### src/rtl/hamming74_encoder_tx.sv
// Hamming(7,4) transmit encoder: nibbles in, codewords out through a small FIFO
// and an output register, with optional single-bit error injection on load.
module hamming74_encoder_tx #(
  parameter int FIFO_DEPTH = 4,
  parameter int CNT_W      = 16
) (
  input  logic                          clk,
  input  logic                          rst_n,
  input  logic                          in_valid,
  output logic                          in_ready,
  input  logic [3:0]                    in_data,
  input  logic                          inject_en,
  input  logic [2:0]                    inject_pos,
  output logic [6:0]                    io_out,
  output logic [6:0]                    io_oeb,
  output logic                          out_valid,
  input  logic                          out_ready,
  output logic [$clog2(FIFO_DEPTH):0]   fifo_level,
  output logic [CNT_W-1:0]              word_count
);

  // Handshakes: a transfer happens on a rising edge where valid & ready are both
  // high; valid never depends on ready, and a held-off word stays stable.
  localparam int AW = $clog2(FIFO_DEPTH);
  localparam int LW = AW + 1;
  localparam logic [LW-1:0] DEPTH_L = LW'(FIFO_DEPTH);

  logic [6:0]    mem [FIFO_DEPTH];
  logic [AW-1:0] wr_ptr;
  logic [AW-1:0] rd_ptr;
  logic [LW-1:0] level;
  logic          started;
  logic          push;
  logic          pop;
  logic [6:0]    codeword;
  logic [6:0]    inj_mask;

  function automatic logic [6:0] encode(input logic [3:0] d);
    logic p1, p2, p4;
    p1 = d[0] ^ d[1] ^ d[3];
    p2 = d[0] ^ d[2] ^ d[3];
    p4 = d[1] ^ d[2] ^ d[3];
    return {d[3], d[2], d[1], p4, d[0], p2, p1};
  endfunction

  assign codeword   = encode(in_data);
  // Full FIFO refuses input even if a pop happens this cycle: no pass-through.
  assign in_ready   = started && (level != DEPTH_L);
  assign push       = in_valid && in_ready;
  assign pop        = (level != '0) && (!out_valid || out_ready);
  assign fifo_level = level;

  always_comb begin
    inj_mask = '0;
    if (inject_en && (inject_pos != 3'd0)) begin
      inj_mask[inject_pos - 3'd1] = 1'b1;
    end
  end

  always_ff @(posedge clk) begin
    if (push) begin
      mem[wr_ptr] <= codeword;
    end
  end

  always_ff @(posedge clk or negedge rst_n) begin
    if (!rst_n) begin
      started    <= 1'b0;
      io_oeb     <= 7'h7F;
      wr_ptr     <= '0;
      rd_ptr     <= '0;
      level      <= '0;
      out_valid  <= 1'b0;
      io_out     <= 7'h00;
      word_count <= '0;
    end else begin
      started <= 1'b1;
      io_oeb  <= 7'h00;
      if (push) begin
        wr_ptr <= wr_ptr + 1'b1;
      end
      if (pop) begin
        rd_ptr <= rd_ptr + 1'b1;
      end
      case ({push, pop})
        2'b10:   level <= level + 1'b1;
        2'b01:   level <= level - 1'b1;
        default: level <= level;
      endcase
      if (out_valid && out_ready) begin
        word_count <= word_count + 1'b1;
      end
      // io_out keeps its last value when the register empties.
      if (pop) begin
        out_valid <= 1'b1;
        io_out    <= mem[rd_ptr] ^ inj_mask;
      end else if (out_valid && out_ready) begin
        out_valid <= 1'b0;
      end
    end
  end

endmodule

### config.mk
export PLATFORM = asap7
export DESIGN_NAME = hamming74_encoder_tx
export DESIGN_NICKNAME = d
export VERILOG_FILES = /design/src/rtl/hamming74_encoder_tx.sv
export SDC_FILE = /design/constraint.sdc
export NUM_CORES = 1
export LEC_CHECK = 0
export ABC_AREA = 1
export BUFFER_PORTS_ARGS = -buffer_cell BUFx2_ASAP7_75t_R
export CAP_MARGIN = 20
export CORE_UTILIZATION = 40
export CORNER = TC
export DETAILED_ROUTE_END_ITERATION = 7
export GPL_TIMING_DRIVEN = 0
export PLACE_DENSITY = 0.64
export SLEW_MARGIN = 20
export SYNTH_ARGS = -nofsm -noshare
export SYNTH_HDL_FRONTEND = slang
export SYNTH_SLANG_ARGS = --single-unit
### constraint.sdc
# times in ps, capacitances in fF
create_clock -name clk -period 310 [get_ports clk]
set_input_delay 46.5 -clock clk [delete_from_list [all_inputs] [get_ports clk]]
set_output_delay 46.5 -clock clk [all_outputs]
set_load 1 [all_outputs]
# Yosys cells after proc, flatten, opt, wreduce, memory -nomap -nowiden
# Memories as Yosys holds them, arrays and structs flattened.
# Index checks and enable logic that the tools add are counted.
# word_totals
n_memories,1
output_inout_bits,35
ff_bits,39
input_bits,12
mem_bits_ro,0
wordCells,47
latch_bits,0
ram_bits,28
# mem_list
memory,depth,width,rd,rd_ports_with_merged_regs,wr,line_no,source
mem,4,7,1,0,1,28,logic [6:0] mem [FIFO_DEPTH];
# classes
muxes,8
reduce_logical,12
bitwise,7
n_eq_ne,3
n_addsub,6
div,0
n_lt_le_gt_ge,2
mul,0
shift,0
# ops
cell,count
$add A16 B1 Y16 const B,1
$mux W7,1
$xor A7 B7 Y7,1
$logic_and A1 B1 Y1,6
$pmux W3 S2,1
$reduce_bool A3 Y1,2
$sub A3 B1 Y3 const B,2
$xor A1 B1 Y1,6
$mux W1,5
$add A2 B1 Y2 const B,2
$lt A3 B4 Y1 const B,1
$reduce_bool A2 Y1,2
$add A3 B1 Y3 const B,1
$demux W1 S3,1
$ge A3 B1 Y1 const B,1
$ne A3 B3 Y1 const B,1
$eq A2 B1 Y1 const B,1
$eq A2 B2 Y1 const B,1
$logic_not A1 Y1,1
$logic_or A1 B1 Y1,1

# Longest topological paths before layout
# Gate-level depths: netlist of the first run.
# depth
depth_word,7
mapped_depth,8
ltp_nobuf,8

# Worst setup path before layout of the first run
# No wires, ideal clock.
# synth_timing
kind,register -> register
startpoint,register level[1] (netlist: fifo_level[1])
endpoint,memory mem[2][4]
path_stages_with_launch,9
period_less_slack_ps,270.8
t_arrival_ps,249.6
setup_time_ps,21.2
setup_slack_ps,39.2
required_time_ps,288.8
path_buffers,2
cell_sequence,DFFASRHQNx1 > AND2x4 > AO21x2 > NOR2x2 > AND3x1 > BUFx6f > BUFx12f > NAND2x1 > OAI21x1
# synth_between
elab_chain_len,5
# synth_rtl
element,line_no,source
start: declaration,31,logic [LW-1:0] level;
start signal: assignment,86,2'b10: level <= level + 1'b1;
start signal: assignment,87,2'b01: level <= level - 1'b1;
start signal: assignment,88,default: level <= level;
$ne A3 B3 Y1,48,assign in_ready = started && (level != DEPTH_L);
$logic_and A1 B1 Y1,48,
$logic_and A1 B1 Y1,49,assign push = in_valid && in_ready;
$mux W1,61,if (push) begin
$mux W1 (implied by the code),62,mem[wr_ptr] <= codeword;
end: declaration,28,
# Every way passes these cells.

# Final worst setup path of the first run
# layout_timing
startpoint,register level[1] (netlist: fifo_level[1])
endpoint,register level[2] (netlist: fifo_level[2])
# layout_between
elab_chain_len,5
elab_cells_between_ends,11
cone_classes,add/sub: 2; eq/ne: 3; mux: 1; reduce/logical: 5
# layout_rtl
element,line_no,source
$ne A3 B3 Y1,48,
$logic_and A1 B1 Y1,48,
$logic_and A1 B1 Y1,49,
$eq A2 B1 Y1 or $eq A2 B2 Y1 (tied branches),85,"case ({push, pop})"
$pmux W3 S2 or $reduce_bool A2 Y1 (tied branches),-,
# Parallel ways exist; a longest one is shown, timed or not.
# A chain may end at the register's enable or synchronous reset.

==> results of run 1 <==
-- cell type report --
type	count	area (µm²)
fill	658	61.7
multi-input combinational	219	24.0
sequential	61	20.7
timing repair buffer	43	3.13
buffer	22	2.68
tap	80	2.33
inverter	42	1.85
clock buffer	16	1.65
tie	35	1.53
-- sequential cells by signal, indices dropped and copies added, names as in the netlist --
name / cells
started: 1
out_valid: 1
wr_ptr: 2
io_oeb: 1
word_count: 16
io_out: 7
rd_ptr: 2
fifo_level: 3
mem: 28
-- power groups by stage --
stage | logic, µW | clock network [µW] | registers (µW)
floorplan | 497 | 0 | 502
global placement | 593 | 0 | 510
detailed placement | 598 | 0 | 513
CTS | 599 | 174 | 504
global route | 628 | 182 | 512
finish | 593 | 170 | 502
-- metrics by stage --
stage | area (µm²) | power, µW | hold WS [ps]
after CTS | 57.9 | 1280 | 10.7
after global placement | 56.2 | 1100 | 50.7
after global routing | 57.9 | 1320 | 10.2
after detailed placement | 56.2 | 1110 | 51.0
final | 57.9 | 1270 | 8.86
after floorplan | 50.8 | 998 | 19.8
-- cell families after synthesis --
| logic type | Yosys count | share of synthesized area [%] |
|---|---|---|
| AO/OA/AOI/OAI | 87 | 19.4 |
| XOR/XNOR | 27 | 8.78 |
| buffers and inverters | 64 | 9.19 |
| flip-flops | 61 | 41.9 |
| other | 2 | 0.177 |
| AND/OR/NAND/NOR | 105 | 20.6 |
-- final timing paths --
check                              start            end  slack, ps
setup / recovery           fifo_level[1]  fifo_level[2]         21
hold / removal                     rst_n  word_count[8]          9
setup reg to reg           fifo_level[1]  fifo_level[2]         21
hold reg to reg                mem[3][0]      mem[3][0]         51
max in group asynchronous          rst_n      io_oeb[5]        231
min in group clk              in_data[3]      mem[2][6]         14
-- routing by layer --
layer / vias to the layer above / global-route usage (%) / share of wire, %
M1: 1233 / - / -
M2: 1623 / 13.8 / 42
M3: 98 / 11.6 / 46
M4: 42 / 1.87 / 6.3
M5: 0 / 3.16 / 5.2
M6: 0 / 0 / 0
M7: - / 0 / 0
-- placed cells by master (no fill, tap or decap) --
cell | netlist | final
AND2x2 | 1 | 1
AND2x4 | 1 | 1
AND3x1 | 6 | 6
AND4x1 | 3 | 3
AO21x1 | 18 | 18
AO21x2 | 1 | 1
AOI21x1 | 3 | 3
AOI22x1 | 6 | 6
BUFx10 | 0 | 1
BUFx12f | 4 | 4
BUFx2 | 12 | 59
BUFx3 | 2 | 2
BUFx4 | 0 | 9
BUFx4f | 0 | 2
BUFx6f | 4 | 4
DFFASRHQNx1 | 33 | 33
DFFHQNx1 | 28 | 28
INVx1 | 41 | 41
INVx2 | 1 | 1
NAND2x1 | 46 | 46
NAND3x1 | 5 | 5
NOR2x1 | 21 | 21
NOR2x2 | 1 | 1
NOR3x1 | 6 | 6
OA21x2 | 16 | 16
OAI21x1 | 43 | 43
OR2x2 | 12 | 12
OR3x1 | 3 | 3
TIEHIx1 | 1 | 34
TIELOx1 | 1 | 1
XNOR2x2 | 1 | 1
XOR2x2 | 26 | 26
-- critical path, delay by kind of cell, from the launching register on --
kind | cells | cell delay (ps)
buf+inv | 1 | 37
xor+xnor | 1 | 32
simple gates | 3 | 72
flops | 1 | 78
compound gates | 1 | 51
-- cell usage after synthesis, drive strengths merged --
cell type   n
OR3         3
AO21       19
NAND3       5
TIELO       1
DFFASRHQN  33
AOI21       3
OAI21      43
AOI22       6
DFFHQN     28
OA21       16
AND4        3
BUF        22
NAND2      46
OR2        12
XNOR2       1
TIEHI       1
AND2        2
NOR2       22
AND3        6
INV        42
XOR2       26
NOR3        6
==> qor.txt, run 1 <==
Share of layout cells above drive strength 1: 32.2%
Slew @ Worst Pin: 149 ps
Clock power frac: 13.4%
Core Area: 120 µm²
Area delta synth->final: 17.4%
Worst-path cell chain: AND2x4, AOI21x1, INVx1, NAND3x1, NAND2x1, XOR2x2
Antenna diodes: 0
First-pass GRT wire length: 1330 µm
Slew Viols, Final: 0
Unique cell type count in the Yosys netlist: 29
Worst R2R Path Depth: 6
Vias per cell: 5.78
Routed Antenna Nets: 0
Finished Layout Cells: 518
CP Class: flip-flop to flip-flop
Startpoint Class: flip-flop
Final setup fails: 0
Fmax: 3460 MHz
Area leader, netlist: DFFASRHQNx1
VDD IR max: 7500 µV
Sequential cell fraction of total power: 39.7%
Clk sinks: 61
Post-synth top area share: 25.4%
NetSw: 462 µW
Dpl ws: 22.5 ps
RSZ-0062 raised after global routing: false
Starting Density: 41.3%
Slowest-stage cell, CP: DFFASRHQNx1
Total gr overflow: 0
Period Utilization, post-route: 93.3%
Leakage: 0.0437 µW
Cell count after synthesis: 346
Final Net Count: 445
CTS buffer count: 9
Post-Syn Area per Cell: 0.143 µm²
Largest net degree at the start of global routing: 34
Die Wd: 13.1 µm
Num ports: 47
Row count: 40
Final Critical Period: 289 ps
Worst-Skew Late Latency: 62 ps
Max Cap Viol: 0
Relative slew slack: 53.4%
DRT Pass-1 Iters: 4
Status: finished clean
DR WL/cell: 1.53 µm
Worst min path class: primary input to async pin
Clock-pin transition on the worst setup and hold timing paths: 19 ps
Cell-internal power: 804 µW
Cell count after placement: 502
M2 wire length: 334 µm
Die height: 13.1 µm
Final Worst Setup Slack: 20.7 ps
Logic pwr share: 46.8%
Nature of the critical path endpoint: flip-flop
H-tree level count: 3
Post-route DRC violation count: 0
CP peak stage delay: 78 ps
Cts hold-fix bufs: 0
Vias in the first global route: 2977
PortBufs: 43
Post-CTS Setup Repair Bufs: 0
Clk buf depth: 2
Worst EP arrival: 333 ps
Total global-route track usage: 6.15%
WL M4: 50 µm
Die area: 172 µm²
CTS tree: done
Synth warn: 1
Layout Skew: 3.21 ps
Post-DP HPWL: 603 µm
Fin util: 48.4%
WL M3: 365 µm
WP data required: 354 ps
Post-synthesis register bit count: 61
Iteration-0 DRC Markers: 36
Final Hold Violating Endpoints: 0
Largest cells by area after synthesis: DFFASRHQNx1, DFFHQNx1, OAI21x1
Global placer's final weighted congestion: 0.518
Sw Share: 36.5%
DRT Wirelength: 792 µm
Post-route setup TNS: 0 ps
Critical path peak fanout: 9
Sequential-to-total area share from yosys stat: 41.9%
PD cells: 21900 mW/mm²
Cell Area, Synth: 49.3 µm²
Via Count: 2996
Post-CTS Resized: 0
CTS root buffer: BUFx4
Power figures use the tool's default switching activity.
==> run 2, diff against run 1 <==
--- a/config.mk
+++ b/config.mk
@@ -8,6 +8,7 @@
 export ABC_AREA = 1
 export BUFFER_PORTS_ARGS = -buffer_cell BUFx2_ASAP7_75t_R
 export CAP_MARGIN = 20
+export CORE_MARGIN = 1.2
 export CORE_UTILIZATION = 40
 export CORNER = TC
 export DETAILED_ROUTE_END_ITERATION = 7
==> qor.txt, run 2 (synthesis results as in run 1) <==
Status: finished clean (unchanged)
Sw Share: 36.2% (was 36.5%)
Clock-pin transition on the worst setup and hold timing paths: 20 ps (was 19 ps)
Relative slew slack: 49.6% (was 53.4%)
Fillers: 657 (was 658)
Share of layout cells above drive strength 1: 32.2% (unchanged)
Total global-route track usage: 5.72% (was 6.15%)
Post-route DRC violation count: 0 (unchanged)
Antenna diodes: 0 (unchanged)
Slew Viols, Final: 0 (unchanged)
Final Critical Period: 293 ps (was 289 ps)
WP data required: 354 ps (about the same)
Clk sinks: 61 (unchanged)
Worst R2R Path Depth: 5 (was 6)
Commonest non-fill, non-tap cell in the layout: BUFx2 (unchanged)
Logic pwr share: 46.6% (was 46.8%)
Area of the multi-input gates: 24.0 µm² (unchanged)
Clock power frac: 13.9% (was 13.4%)
Cell-internal power: 811 µW (was 804 µW)
Die Wd: 13.5 µm (was 13.1 µm)
Worst EP arrival: 337 ps (was 333 ps)
Final Hold Violating Endpoints: 0 (unchanged)
Leakage: 0.0439 µW (was 0.0437 µW)
Critical path peak fanout: 9 (unchanged)
Row count: 40 (unchanged)
Biggest regs: mem x28, word_count x16, io_out x7 (unchanged)
Area delta synth->final: 17.6% (was 17.4%)
Total gr overflow: 0 (unchanged)
CTS buffer count: 9 (unchanged)
DRT Pass-1 Iters: 3 (was 4)
Worst-Skew Late Latency: 61 ps (was 62 ps)
M2 wire length: 338 µm (was 334 µm)
Post-route setup TNS: 0 ps (unchanged)
Post-DP HPWL: 615 µm (was 603 µm)
Routed Antenna Nets: 0 (unchanged)
Cell count after placement: 502 (unchanged)
Iteration-0 DRC Markers: 60 (was 36)
Critical R2R Launch: fifo_level[1] (unchanged)
Period Utilization, post-route: 94.6% (was 93.3%)
CTS root buffer: BUFx4 (unchanged)
Vias per cell: 5.85 (was 5.78)
PortBufs: 43 (unchanged)
Num ports: 47 (unchanged)
PD cells: 21900 mW/mm² (about the same)
FF+latch area: 20.7 µm² (unchanged)
NetSw: 460 µW (was 462 µW)
Starting Density: 41.5% (was 41.3%)
CP Class: flip-flop to flip-flop (unchanged)
Via Count: 3029 (was 2996)
Max FFs per register: 28 (unchanged)
Commonest non-fill, non-tap cells in the layout: BUFx2, NAND2x1, OAI21x1, INVx1, TIEHIx1 (unchanged)
Nature of the critical path endpoint: flip-flop (unchanged)
Startpoint Class: flip-flop (unchanged)
Fin util: 48.7% (was 48.4%)
H-tree level count: 3 (unchanged)
Worst r2r dst: fifo_level[0] (was fifo_level[2])
Worst min path class: primary input to async pin (unchanged)
Layout Skew: 3.74 ps (was 3.21 ps)
CTS tree: done (unchanged)
Largest net degree at the start of global routing: 34 (unchanged)
Die height: 13.5 µm (was 13.1 µm)
Fmax: 3410 MHz (was 3460 MHz)
Max Cap Viol: 0 (unchanged)
Core Area: 119 µm² (was 120 µm²)
Global placer's final weighted congestion: 0.544 (was 0.518)
Post-CTS Resized: 0 (unchanged)
Vias in the first global route: 2885 (was 2977)
Clk buf depth: 2 (unchanged)
VDD IR max: 8480 µV (was 7500 µV)
DR WL/cell: 1.54 µm (was 1.53 µm)
WL M3: 371 µm (was 365 µm)
Die area: 182 µm² (was 172 µm²)
Final Net Count: 445 (unchanged)
R2R Setup Slk: 17 ps (was 21 ps)
Biggest register: mem (unchanged)
Final setup fails: 0 (unchanged)
DRT Wirelength: 800 µm (was 792 µm)
RSZ-0062 raised after global routing: false (unchanged)
Cts hold-fix bufs: 0 (unchanged)
First-pass GRT wire length: 1320 µm (was 1330 µm)
Slew @ Worst Pin: 161 ps (was 149 ps)
WL M4: 42 µm (was 50 µm)
Finished Layout Cells: 518 (unchanged)
Post-CTS Setup Repair Bufs: 0 (unchanged)
Sequential cell fraction of total power: 39.5% (was 39.7%)
run 2: cell count changes in the layout (fill, tap and decap cells not counted):
cell and change:
BUFx8 +1, BUFx2 -1
run 2: critical path: stages (launching register included):
cell and delay (ps):
DFFASRHQNx1 78, AND2x4 34, AOI21x1 53, INVx1 38, XOR2x2 38, XOR2x2 33
run 2: layout make-up:
type	instances	area share [%]
Multi-Input combinational cell	219	41.4
Sequential cell	61	35.7
Timing Repair Buffer	43	5.41
Buffer	22	4.63
Tap cell	80	4.02
Inverter	42	3.19
Clock buffer	16	3.02
Tie cell	35	2.64
run 2: worst max path at each step:
stage	startpoint	endpoint	slack (ps)	cells past startpoint
global route	fifo_level[1]	fifo_level[0]	7	5
global placement	fifo_level[1]	fifo_level[0]	23	5
finish	fifo_level[1]	fifo_level[0]	17	5
floorplan	fifo_level[1]	mem[2][4]	39	8
detailed placement	fifo_level[1]	fifo_level[0]	21	5
CTS	fifo_level[1]	fifo_level[0]	15	5
run 2: through the flow:
stage	hold WS [ps]	setup slack [ps]	power [µW]	cell area, µm²
floorplan	19.8	39.2	998	50.8
global placement	50.7	23.4	1100	56.2
detailed placement	51.2	20.5	1110	56.2
CTS	7.30	15.5	1280	58.0
global route	6.27	7.49	1330	58.0
finish	2.76	16.7	1270	58.0
run 2: power groups by stage:
| stage | Sequential [µW] | Combinational [µW] | Clock, µW |
|---|---|---|---|
| final | 502 | 593 | 177 |
| after global routing | 511 | 630 | 188 |
| after CTS | 504 | 600 | 180 |
| after detailed placement | 513 | 598 | 0 |
| after global placement | 510 | 594 | 0 |
| after floorplan | 502 | 497 | 0 |
run 2: per-layer routing:
layer	track usage, %	part of all wire [%]	up-vias
M1	-	-	1233
M2	12.4	42	1660
M3	10.8	46	93
M4	1.53	5.3	43
M5	3.47	5.9	0
M6	0	0	0
M7	0	0	-
==> run 3, diff against run 2 <==
--- a/config.mk
+++ b/config.mk
@@ -6,14 +6,15 @@
 export NUM_CORES = 1
 export LEC_CHECK = 0
 export ABC_AREA = 1
-export BUFFER_PORTS_ARGS = -buffer_cell BUFx2_ASAP7_75t_R
+export BUFFER_PORTS_ARGS = -buffer_cell BUFx4_ASAP7_75t_R
 export CAP_MARGIN = 20
 export CORE_MARGIN = 1.2
-export CORE_UTILIZATION = 40
+export CORE_UTILIZATION = 45
 export CORNER = TC
 export DETAILED_ROUTE_END_ITERATION = 7
 export GPL_TIMING_DRIVEN = 0
-export PLACE_DENSITY = 0.64
+export PLACE_DENSITY = 0.7
+export SKIP_LAST_GASP = 1
 export SLEW_MARGIN = 20
 export SYNTH_ARGS = -nofsm -noshare
 export SYNTH_HDL_FRONTEND = slang
==> qor.txt, run 3 (synthesis results as in run 1) <==
Layout Skew: 5.55 ps (was 3.74 ps)
Die area: 166 µm² (was 182 µm²)
CP top delay family: flip-flops (unchanged)
Row count: 38 (was 40)
Final Net Count: 446 (was 445)
Slew Viols, Final: 0 (unchanged)
Commonest non-fill, non-tap cell in the layout: NAND2x1 (was BUFx2)
Dpl ws: 20.9 ps (was 20.5 ps)
CP peak stage delay: 81 ps (was 78 ps)
First-pass GRT wire length: 1310 µm (was 1320 µm)
Slew @ Worst Pin: 106 ps (was 161 ps)
Fillers: 581 (was 657)
Vias per cell: 5.88 (was 5.85)
Largest net degree at the start of global routing: 34 (unchanged)
RSZ-0062 raised after global routing: false (unchanged)
CP bufs+invs: 1 (unchanged)
Worst-path cell chain: AND2x4, AOI21x1, INVx1, XOR2x2, XOR2x2 (unchanged)
Commonest non-fill, non-tap cells in the layout: NAND2x1, OAI21x1, BUFx4, INVx1, TIEHIx1 (was BUFx2, NAND2x1, OAI21x1, INVx1, TIEHIx1)
Post-route setup TNS: 0 ps (unchanged)
CTS buffer count: 9 (unchanged)
Fmax: 3410 MHz (about the same)
PD cells: 22100 mW/mm² (was 21900 mW/mm²)
PortBufs: 43 (unchanged)
Area after DPL: 57.4 µm² (was 56.2 µm²)
FF+latch area: 20.7 µm² (unchanged)
Clock-pin transition on the worst setup and hold timing paths: 29 ps (was 20 ps)
WP data required: 354 ps (about the same)
Cts hold-fix bufs: 1 (was 0)
Post-CTS Resized: 0 (unchanged)
Area of the multi-input gates: 24.0 µm² (unchanged)
Area delta synth->final: 20.1% (was 17.6%)
Routed Antenna Nets: 0 (unchanged)
Antenna diodes: 0 (unchanged)
DRT Wirelength: 774 µm (was 800 µm)
Post-route DRC violation count: 0 (unchanged)
CTS root buffer: BUFx2 (was BUFx4)
Most common cell on crit path: XOR2x2 (unchanged)
Nature of the critical path endpoint: flip-flop (unchanged)
Worst-Skew Late Latency: 62 ps (was 61 ps)
Worst EP arrival: 337 ps (about the same)
Die Wd: 12.9 µm (was 13.5 µm)
VDD IR max: 8850 µV (was 8480 µV)
Starting Density: 46.1% (was 41.5%)
Leakage: 0.0466 µW (was 0.0439 µW)
DR WL/cell: 1.50 µm (was 1.54 µm)
Fin util: 55.4% (was 48.7%)
H-tree level count: 3 (unchanged)
Post-CTS Setup Repair Bufs: 0 (unchanged)
Biggest register: mem (unchanged)
Final Critical Period: 294 ps (was 293 ps)
CP Class: flip-flop to flip-flop (unchanged)
Clk buf depth: 2 (unchanged)
Final setup fails: 0 (unchanged)
Slowest-stage cell, CP: DFFASRHQNx1 (unchanged)
CTS tree: done (unchanged)
Share of layout cells above drive strength 1: 32.3% (was 32.2%)
Total gr overflow: 0 (unchanged)
Via Count: 3029 (unchanged)
Startpoint Class: flip-flop (unchanged)
Post-DP HPWL: 609 µm (was 615 µm)
Total global-route track usage: 6.09% (was 5.72%)
Iteration-0 DRC Markers: 36 (was 60)
Clk sinks: 61 (unchanged)
Worst min path class: primary input to async pin (unchanged)
Num ports: 47 (unchanged)
Critical path peak fanout: 9 (unchanged)
Status: finished clean (unchanged)
Cell area after layout: 59.2 µm² (was 58.0 µm²)
Core Area: 107 µm² (was 119 µm²)
Biggest regs: mem x28, word_count x16, io_out x7 (unchanged)
Max Cap Viol: 0 (unchanged)
Final Hold Violating Endpoints: 0 (unchanged)
Period Utilization, post-route: 94.7% (was 94.6%)
Vias in the first global route: 2818 (was 2885)
Max FFs per register: 28 (unchanged)
Global placer's final weighted congestion: 0.546 (was 0.544)
Final Worst Setup Slack: 16.4 ps (was 16.7 ps)
Post-route total power: 1310 µW (was 1270 µW)
DRT Pass-1 Iters: 3 (unchanged)
Relative slew slack: 66.7% (was 49.6%)
Critical R2R Launch: fifo_level[1] (unchanged)
Die height: 12.9 µm (was 13.5 µm)
Critical Path Start: fifo_level[1] (unchanged)
run 3: worst reg2reg max path, stage delays in order (launching register included):
cell	delay [ps]
DFFASRHQNx1	81
AND2x4	35
AOI21x1	51
INVx1	38
XOR2x2	38
XOR2x2	34
run 3: final cells by class:
type,instances,area share (%)
buffer,22,4.53
clock buffer,15,2.90
clock inverter,1,0.123
inverter,42,3.13
multi-input combinational,219,40.6
sequential,61,34.9
tap,76,3.74
tie,35,2.58
timing repair buffer,44,7.53
run 3: stage by stage:
| step | std cells | hold slack [ps] |
|---|---|---|
| floorplan | 379 | 19.8 |
| detailed placement | 498 | 51.1 |
| global placement | 498 | 50.7 |
| finish | 515 | 7.34 |
| CTS | 515 | 6.86 |
| global route | 515 | 4.18 |
run 3: routing by layer:
metal	GRT usage (%)	up-vias	routed length (µm)
M7	0	-	0
M6	0	0	0
M5	2.90	0	43
M4	1.85	37	44
M3	11.5	106	364
M2	13.8	1651	323
M1	-	1235	-
run 3: where the power goes:
group          internal, µW  switching, µW  total (µW)
Combinational           333            292         625
Clock                  97.7           83.0         181
Sequential              411           90.4         501
Total                   842            465        1310
run 3: path summary, 6_finish.rpt:
| check | slack [ps] | to | cells past startpoint |
|---|---|---|---|
| min in group clk | 11 | mem[1][6] | 3 |
| min | 7 | fifo_level[0] | 2 |
| max | 16 | fifo_level[0] | 5 |
| max reg2reg | 16 | fifo_level[0] | 5 |
| min reg2reg | 50 | mem[0][0] | 1 |
| max in group asynchronous | 256 | io_oeb[5] | 2 |
